--- src/rtl/cluster_frame_collector.sv ---
// cluster_frame_collector
//   Gathers the clusters found by the priority encoder during one bunch-crossing
//   frame into MXCLUSTERS slots and publishes them as one registered word with
//   cluster count, overflow flag and pass tag.
//   Optional build macro: CLUSTER_FRAME_COLLECTOR_DEDUP_EN suppresses a valid
//   input equal to the most recently written slot of the same frame.
//   FRAME_LEN must be at least 2.
//
//   state   | meaning
//   --------+-----------------------------------------------------------
//   IDLE    | no open frame; inputs ignored until frame_in
//   COLLECT | frame open; fc_q is the in-frame index of the current cycle
module cluster_frame_collector #(
    parameter int MXKEYBITS  = 8,
    parameter int MXCNTB     = 3,
    parameter int MXCLUSTERS = 8,
    parameter int FRAME_LEN  = 8,
    parameter int MXNB       = 4
) (
    input  logic                                          clock,
    input  logic                                          reset_n,
    input  logic                                          frame_in,
    input  logic [2:0]                                    pass_in,
    input  logic                                          vpf_in,
    input  logic [MXCNTB-1:0]                             cnt_in,
    input  logic [MXKEYBITS-1:0]                          adr_in,
    output logic [MXCLUSTERS*(MXCNTB+MXKEYBITS)-1:0]      clusters_out,
    output logic [MXNB-1:0]                               nclusters_out,
    output logic                                          overflow_out,
    output logic [2:0]                                    tag_out,
    output logic                                          valid_out,
    output logic                                          busy_out
);

    localparam int W   = MXCNTB + MXKEYBITS;
    localparam int FCW = (FRAME_LEN > 2) ? $clog2(FRAME_LEN) : 1;
    localparam logic [W-1:0]    EMPTY     = {{MXCNTB{1'b0}}, {MXKEYBITS{1'b1}}};
    localparam logic [MXNB-1:0] WPTR_FULL = MXNB'(MXCLUSTERS);
    localparam logic [FCW-1:0]  FC_LAST   = FCW'(FRAME_LEN - 1);

    typedef enum logic {IDLE, COLLECT} state_t;

    state_t                           state_q, state_d;
    logic [FCW-1:0]                   fc_q, fc_d;
    logic [MXCLUSTERS-1:0][W-1:0]     buf_q, buf_d, base_buf;
    logic [MXNB-1:0]                  wptr_q, wptr_d, base_wptr;
    logic                             ovf_q, ovf_d, base_ovf;
    logic [2:0]                       tag_q, tag_d;

    logic [MXCLUSTERS-1:0][W-1:0]     obuf_q, pub_buf;
    logic [MXNB-1:0]                  on_q, pub_n;
    logic                             oovf_q, pub_ovf;
    logic [2:0]                       otag_q, pub_tag;
    logic                             valid_q;

    logic                             pub_en;
    logic                             pub_cur;
    logic                             sample_en;
    logic [W-1:0]                     word;
    logic                             dup;

`ifdef CLUSTER_FRAME_COLLECTOR_DEDUP_EN
    logic [W-1:0] last_q, last_d;
    logic         last_vld_q, last_vld_d;

    // Flag an input that repeats the last written slot; a frame open forgets it.
    always_comb begin
        dup = vpf_in && !frame_in && last_vld_q && ({cnt_in, adr_in} == last_q);
    end

    // Track the most recently written slot of the current frame.
    always_comb begin
        last_d     = last_q;
        last_vld_d = frame_in ? 1'b0 : last_vld_q;
        if (wptr_d != base_wptr) begin
            last_d     = word;
            last_vld_d = 1'b1;
        end
    end

    // Dedup comparison register.
    always_ff @(posedge clock or negedge reset_n) begin
        if (!reset_n) begin
            last_q     <= EMPTY;
            last_vld_q <= 1'b0;
        end else begin
            last_q     <= last_d;
            last_vld_q <= last_vld_d;
        end
    end
`else
    assign dup = 1'b0;
`endif

    // Next state, frame open/close and slot write; the frame-open cycle is also
    // the first sample of the new frame, so sampling is applied on top of the
    // (possibly cleared) base buffer.
    always_comb begin
        state_d   = state_q;
        fc_d      = fc_q;
        tag_d     = tag_q;
        base_buf  = buf_q;
        base_wptr = wptr_q;
        base_ovf  = ovf_q;
        pub_en    = 1'b0;
        pub_cur   = 1'b0;

        if (frame_in) begin
            pub_en    = (state_q == COLLECT);
            base_buf  = {MXCLUSTERS{EMPTY}};
            base_wptr = '0;
            base_ovf  = 1'b0;
            tag_d     = pass_in;
            fc_d      = FCW'(1);
            state_d   = COLLECT;
        end else if (state_q == COLLECT) begin
            if (fc_q == FC_LAST) begin
                // Last sampled cycle: publish including this cycle's sample.
                state_d = IDLE;
                pub_en  = 1'b1;
                pub_cur = 1'b1;
            end else begin
                fc_d = fc_q + FCW'(1);
            end
        end

        sample_en = frame_in || (state_q == COLLECT);
        word      = {cnt_in, adr_in};
        buf_d     = base_buf;
        wptr_d    = base_wptr;
        ovf_d     = base_ovf;

        if (sample_en && vpf_in && !dup) begin
            if (base_wptr < WPTR_FULL) begin
                for (int i = 0; i < MXCLUSTERS; i++) begin
                    if (base_wptr == MXNB'(i)) buf_d[i] = word;
                end
                wptr_d = base_wptr + MXNB'(1);
            end else begin
                ovf_d = 1'b1;
            end
        end

        // A back-to-back close publishes the old frame, a timeout the updated one.
        if (pub_cur) begin
            pub_buf = buf_d;
            pub_n   = wptr_d;
            pub_ovf = ovf_d;
        end else begin
            pub_buf = buf_q;
            pub_n   = wptr_q;
            pub_ovf = ovf_q;
        end
        pub_tag = tag_q;
    end

    // Frame state and collection buffer.
    always_ff @(posedge clock or negedge reset_n) begin
        if (!reset_n) begin
            state_q <= IDLE;
            fc_q    <= '0;
            buf_q   <= {MXCLUSTERS{EMPTY}};
            wptr_q  <= '0;
            ovf_q   <= 1'b0;
            tag_q   <= 3'b000;
        end else begin
            state_q <= state_d;
            fc_q    <= fc_d;
            buf_q   <= buf_d;
            wptr_q  <= wptr_d;
            ovf_q   <= ovf_d;
            tag_q   <= tag_d;
        end
    end

    // Published frame registers; held between publishes.
    always_ff @(posedge clock or negedge reset_n) begin
        if (!reset_n) begin
            obuf_q  <= {MXCLUSTERS{EMPTY}};
            on_q    <= '0;
            oovf_q  <= 1'b0;
            otag_q  <= 3'b000;
            valid_q <= 1'b0;
        end else begin
            valid_q <= pub_en;
            if (pub_en) begin
                obuf_q <= pub_buf;
                on_q   <= pub_n;
                oovf_q <= pub_ovf;
                otag_q <= pub_tag;
            end
        end
    end

    assign clusters_out  = obuf_q;
    assign nclusters_out = on_q;
    assign overflow_out  = oovf_q;
    assign tag_out       = otag_q;
    assign valid_out     = valid_q;
    assign busy_out      = (state_q == COLLECT);

endmodule

--- config.mk ---
export PLATFORM = asap7
export DESIGN_NAME = cluster_frame_collector
export DESIGN_NICKNAME = d
export VERILOG_FILES = /design/src/rtl/cluster_frame_collector.sv
export SDC_FILE = /design/constraint.sdc
export NUM_CORES = 1
export LEC_CHECK = 0
export BUFFER_PORTS_ARGS = -buffer_cell BUFx2_ASAP7_75t_R
export CAP_MARGIN = 0
export CORE_UTILIZATION = 50
export CORNER = TC
export CTS_CLUSTER_DIAMETER = 10
export CTS_CLUSTER_SIZE = 10
export DETAILED_ROUTE_END_ITERATION = 10
export PLACE_DENSITY = 0.82
export SLEW_MARGIN = 20
export SYNTH_ARGS = -nofsm -noshare
export SYNTH_HDL_FRONTEND = slang
export SYNTH_SLANG_ARGS = --single-unit
export TNS_END_PERCENT = 50
--- constraint.sdc ---
# times in ps, capacitances in fF
create_clock -name clock -period 270 [get_ports clock]
set_input_delay 40.5 -clock clock [delete_from_list [all_inputs] [get_ports clock]]
set_output_delay 40.5 -clock clock [all_outputs]
set_load 3 [all_outputs]
# == Word-level counts from Yosys, hierarchy flattened ==
# Cells that the tools add are included.
# totals
inputBits,18
regBits,197
elab_cells,72
out_inout_bits,98
# op_classes
n_addsub,2
n_reduce_logical,5
muxes,30
n_eq_ne,9
order_cmp,1
# ops
operator,count
two-way mux 88 bit,4
two-way mux 11 bit,8
"equality test 4 x 3 -> 1 bit, second input constant",4
two-way mux 4 bit,4
two-way mux 1 bit,11
two-way mux 3 bit,3
"equality test 4 x 2 -> 1 bit, second input constant",2
"adder 4 x 1 -> 4 bit, second input constant",1
"equality test 4 x 1 -> 1 bit, second input constant",1
logical NOT 4 bit,1
"less-than comparator 4 bit, second input constant",1
"adder 3 x 1 -> 3 bit, second input constant",1
"equality test 3 bit, second input constant",1
"inequality test 2 bit, second input constant",1
AND reduction 2 bit,1
nonzero test 2 bit,1
logical AND 1 bit,1
logical OR 1 bit,1

# == Logic depth before layout (Yosys ltp) ==
# logic_depth
depth_word,6
ltp_mapped,8
ltp_nobuf,5

# == Worst setup path before layout ==
# Ideal clock, no wire load.
# synth_timing
path_kind,register to register
from,register wptr_q[3]
to,"register obuf_q, in the netlist clusters_out[41]"
period_less_slack_ps,302.0
path_buffers,2
arrival_time_ps,273.8
setup_time_ps,28.2
required_ps,241.8
path_slack_ps,-32.0
stages_incl_launch_ff,8
cell_sequence,DFFASRHQNx1 -> INVx1 -> OR5x1 -> BUFx3 -> BUFx3 -> NAND2x1 -> AOI21x1 -> OAI22x1
# synth_via
elab_chain_len,6
word_cells_on_any_way,7
classes_between,order compare: 1; eq/ne: 1; mux: 5
# synth_lines
item,line,source
from (decl),46,"logic [MXNB-1:0] wptr_q, wptr_d, base_wptr;"
from (signal assigned),170,wptr_q <= wptr_d;
two-way mux 4 bit (*),108,if (frame_in) begin
branches (longest 2 deep; another with less-than comparator 4 bit),n/a,
two-way mux 88 bit (*),134,if (base_wptr < WPTR_FULL) begin
two-way mux 88 bit (*),133,if (sample_en && vpf_in && !dup) begin
two-way mux 88 bit (*),145,if (pub_cur) begin
to (signal assigned),179,obuf_q <= {MXCLUSTERS{EMPTY}};
to (signal assigned),187,obuf_q <= pub_buf;
to (decl),50,"logic [MXCLUSTERS-1:0][W-1:0] obuf_q, pub_buf;"
# Mark *: on every way between the ends.
# A chain may end at the register's enable or synchronous reset.

==> impl.org <==
** Run status
- Status :: finished, violations left
- The checks that failed: negative setup slack.

** Logic synthesis
- The average instance in the mapped netlist occupies 0.146 um2.
- Synthesis inferred between 150 and 200 register bits.
- Post-synthesis cell area :: about 140 um2
- For this run, the leading register cell type out of synthesis is DFFASRHQNx1_ASAP7_75t_R.
- For this run, asynchronously set or reset flops after synthesis account for 100%.
- Synthesis produced a netlist whose cell count is 978.
- Total of warnings raised by yosys :: 1
- Sequential cell area fraction in the yosys report :: 52.2%
- Count of unique library cells instantiated by Yosys :: 34

** Power
- Across the VDD grid, the largest voltage drop is 5440 uV.
- Summed over all cells, the static leakage comes to between 100 and 150 nW.
- In this run the power density over the cells is between 10000 and 15000 nW/um2.
- After layout, the design draws a total of slightly above 2 mW.

** Global routing
- Overflow after GRT :: 0
- The first global-routing pass estimated approximately 5200 um of wire.
- Largest net degree at the start of global routing :: 66
- Total global-route track usage :: 11.3%
- Vias in the first global route :: between 9000 and 10000

** Critical path
- Worst path slowest cell :: DFFASRHQNx1_ASAP7_75t_R
- STA classifies the critical path endpoint as a flop.
- In this design, the stage delay of the slowest critical-path cell is between 60 and 70 ps.
- Traced cell by cell, the critical path runs through BUFx3, BUFx6f, OR5x1, BUFx4f, NAND2x1, AO21x2, AO32x1.
- Element type at the critical path start :: flop
- At the worst endpoint, the required time is ~340 ps.
- Data arrival time of the critical path :: about 350 ps
- The setup path with the least slack is of type reg2reg.
- Of all nets on the critical path, the largest fanout is 8.

** Clocking
- Clock slew seen by the registers of the worst setup and hold paths :: between 20 and 25 ps
- Number of clock sinks :: slightly below 200
- The H-tree was split into 4 levels.
- Max clock buf depth :: 2
- CTS tree :: built
- The root buffer cell chosen for the clock tree is BUFx4_ASAP7_75t_R.
- The clock reaches the later pin of the worst-skew pair after 91 ps.
- In this run, CTS created clock tree buffers numbering 17.

** STA
- Total negative slack for setup checks :: -529 ps
- Setup WS post-layout :: -13.7 ps
- Counting I/O delays and the setup requirement, the final critical path takes ~280 ps.
- The number of hold violations in the final report is 0.
- The final max-slew violation count came to 0.
- Setup repair after global routing could not meet its margin everywhere.
- For this run, the top clock speed supported by timing is approximately 3500 MHz.
- The worst path uses 105% of the clock period.
- Setup violations remaining at the end of the flow were counted as around 80.
- Measured against its own limit, the worst slew margin works out to 59.3%.
- Worst Max-Slew Pin Slew :: 130 ps
- Clock skew on the completed layout was measured at between 9 and 10 ps.

** Placed design
- Weighted congestion reported at the end of routability-driven placement :: between 0.5 and 0.6
- In this run the tool buffered the top-level ports with roughly 120 buffer cells.
- Post-DP HPWL :: between 2000 and 2500 um
- Instance area at placement :: approximately 160 um2

** Drt
- First DRT Iteration DRCs :: about 390
- Iteration count of the initial detailed-routing pass :: 4
- Total Routed Length :: around 3400 um
- Routed vias :: 10900
- After detailed routing, the average wire length per cell comes to ~2.3 um.
- Via count normalized by instance count :: 7.46
- Number of antenna-violating nets in the routed design :: 0
- DRC errors left :: 0

** Cells and area
- From synthesis to final layout, the design area changed by 22.0%.
- The final layout contains ~1300 nets.
- Proportion of layout cells with a drive suffix above 1 :: between 30% and 40%
- Final std cell area, no fill :: around 170 um2
- The repair_antennas step left the layout with diodes totalling 0.
- Top library cells by usage in the layout, fill and taps aside :: DFFASRHQNx1_ASAP7_75t_R, TIEHIx1_ASAP7_75t_R, INVx1_ASAP7_75t_R, BUFx2_ASAP7_75t_R, OA21x2_ASAP7_75t_R
- The layout has ~1300 filler cells.

** Floorplanning
- From bottom edge to top edge, the die measures about 19 um.
- From left edge to right edge, the die measures approximately 19 um.
- For this configuration, the core starts out at a cell density of 50.7%.
- Placeable Area :: 282 um2
- Die Outline Area :: between 300 and 400 um2
- The initialized floorplan defines 62 standard-cell rows.
- I/O pins :: ~120

** Job
- Max-capacitance violation count :: 0

** Min path
- Path type of the worst min-delay path :: in2async
## synthesized netlist by cell type, types with 3 or more instances
| cell type | n | area, um2 |
|---|---|---|
| INVx1_ASAP7_75t_R | 155 | 6.78 |
| NOR2x1_ASAP7_75t_R | 27 | 2.36 |
| OR3x1_ASAP7_75t_R | 23 | 2.01 |
| AO22x1_ASAP7_75t_R | 10 | 1.31 |
| OA21x2_ASAP7_75t_R | 93 | 9.49 |
| AOI21x1_ASAP7_75t_R | 18 | 2.10 |
| AND4x1_ASAP7_75t_R | 3 | 0.306 |
| AOI22x1_ASAP7_75t_R | 3 | 0.437 |
| DFFASRHQNx1_ASAP7_75t_R | 197 | 74.7 |
| BUFx3_ASAP7_75t_R | 18 | 1.57 |
| BUFx2_ASAP7_75t_R | 83 | 6.05 |
| NAND2x1_ASAP7_75t_R | 63 | 5.51 |
| AO33x2_ASAP7_75t_R | 3 | 0.437 |
| OR2x2_ASAP7_75t_R | 22 | 1.92 |
| AO21x2_ASAP7_75t_R | 10 | 1.02 |
| AO221x1_ASAP7_75t_R | 18 | 2.62 |
| OAI21x1_ASAP7_75t_R | 26 | 3.03 |
| OR4x1_ASAP7_75t_R | 13 | 1.33 |
| OAI22x1_ASAP7_75t_R | 5 | 0.729 |
| AO21x1_ASAP7_75t_R | 66 | 5.77 |
| OA211x2_ASAP7_75t_R | 8 | 0.933 |
| AND2x2_ASAP7_75t_R | 7 | 0.612 |
| AND3x1_ASAP7_75t_R | 29 | 2.54 |
| XNOR2x2_ASAP7_75t_R | 3 | 0.481 |
| AO32x1_ASAP7_75t_R | 64 | 7.46 |
## path summary, 6_finish.rpt
| path | startpoint | end | slack, ps | depth (start not counted) |
|---|---|---|---|---|
| setup / recovery | busy_out$_DFF_PN0_ | clusters_out[14]$_DFFE_PN1P_ | -14 | 7 |
| hold / removal | reset_n | buf_q[31]$_DFF_PN0_ | 2 | 4 |
| setup reg to reg | busy_out$_DFF_PN0_ | clusters_out[14]$_DFFE_PN1P_ | -14 | 7 |
| hold reg to reg | ovf_q$_DFF_PN0_ | ovf_q$_DFF_PN0_ | 59 | 1 |
| max in group asynchronous | reset_n | buf_q[24]$_DFF_PN1_ | 167 | 4 |
| min in group clock | frame_in | fc_q[2]$_DFFE_PN0P_ | 3 | 4 |
## worst max-delay path: cells and delay by family, from the launching register on
family,cells,cell delay [ps]
compound gates,2,50
simple gates,2,69
buf+inv,3,78
flops,1,63
## metrics by stage
step           cells  utilization (%)  hold slack (ps)  setup WS (ps)
2_1_floorplan   1174                -             13.8          -8.60
3_3_place_gp    1373             57.8             46.0          -13.0
3_5_place_dp    1373             57.8             46.5          -16.0
4_1_cts         1440             61.3            0.178          -7.62
5_1_grt         1455             61.9            0.245          -19.7
6_report        1455             61.9             2.36          -13.7
## cell type report
cell class	count	area (um2)	share of cell area, %
Clock buffer	19	3.72	2.13
Clock inverter	13	2.03	1.16
Inverter	155	6.88	3.94
Multi-Input combinational cell	525	54.9	31.5
Sequential cell	197	74.7	42.8
Tap cell	124	3.62	2.07
Tie cell	197	8.62	4.94
Timing Repair Buffer	225	20.1	11.5
## layer usage
metal,track usage [%],vias up,wire length [um]
M6,0,0,2
M3,23.5,1019,1730
M2,26.9,5950,1060
M1,-,3802,-
M5,2.07,2,63
M7,0,-,0
M4,2.94,84,499
## kinds of logic (layout without fill, tap and decap cells)
family,Yosys count,after routing,share of synthesized area (%)
DFF,197,197,52.2
and+or+nand+nor,191,194,11.9
xor gates and xnor gates,3,3,0.336
other,1,197,0.0306
AOI/OAI and AO/OA,328,328,25.2
buffers and inverters,258,412,10.3
## report_power, final
part	switching [mW]	internal, mW	leakage [nW]	total, mW
clock	0.350	0.315	7.27	0.665
sequential	0.0393	0.807	36.1	0.846
combinational	0.321	0.233	90.7	0.554
total	0.710	1.35	134	2.06
## registers in the layout (all words and copies together) (netlist names)
| name | flops |
|---|---|
| buf_q | 88 |
| busy_out | 1 |
| clusters_out | 88 |
| fc_q | 3 |
| nclusters_out | 4 |
| overflow_out | 1 |
| ovf_q | 1 |
| pub_tag | 3 |
| tag_out | 3 |
| valid_out | 1 |
| wptr_q | 4 |
## timing repair
action	4_1_cts	5_1_grt
hold buffers	20	1
endpoints found under the setup margin	57	103
gates resized for setup	32	15
pin swaps	24	22
endpoints found under the hold margin	82	1
cloned	5	2
setup buffers	10	12
Note: power is estimated with default switching activity, not from simulation.
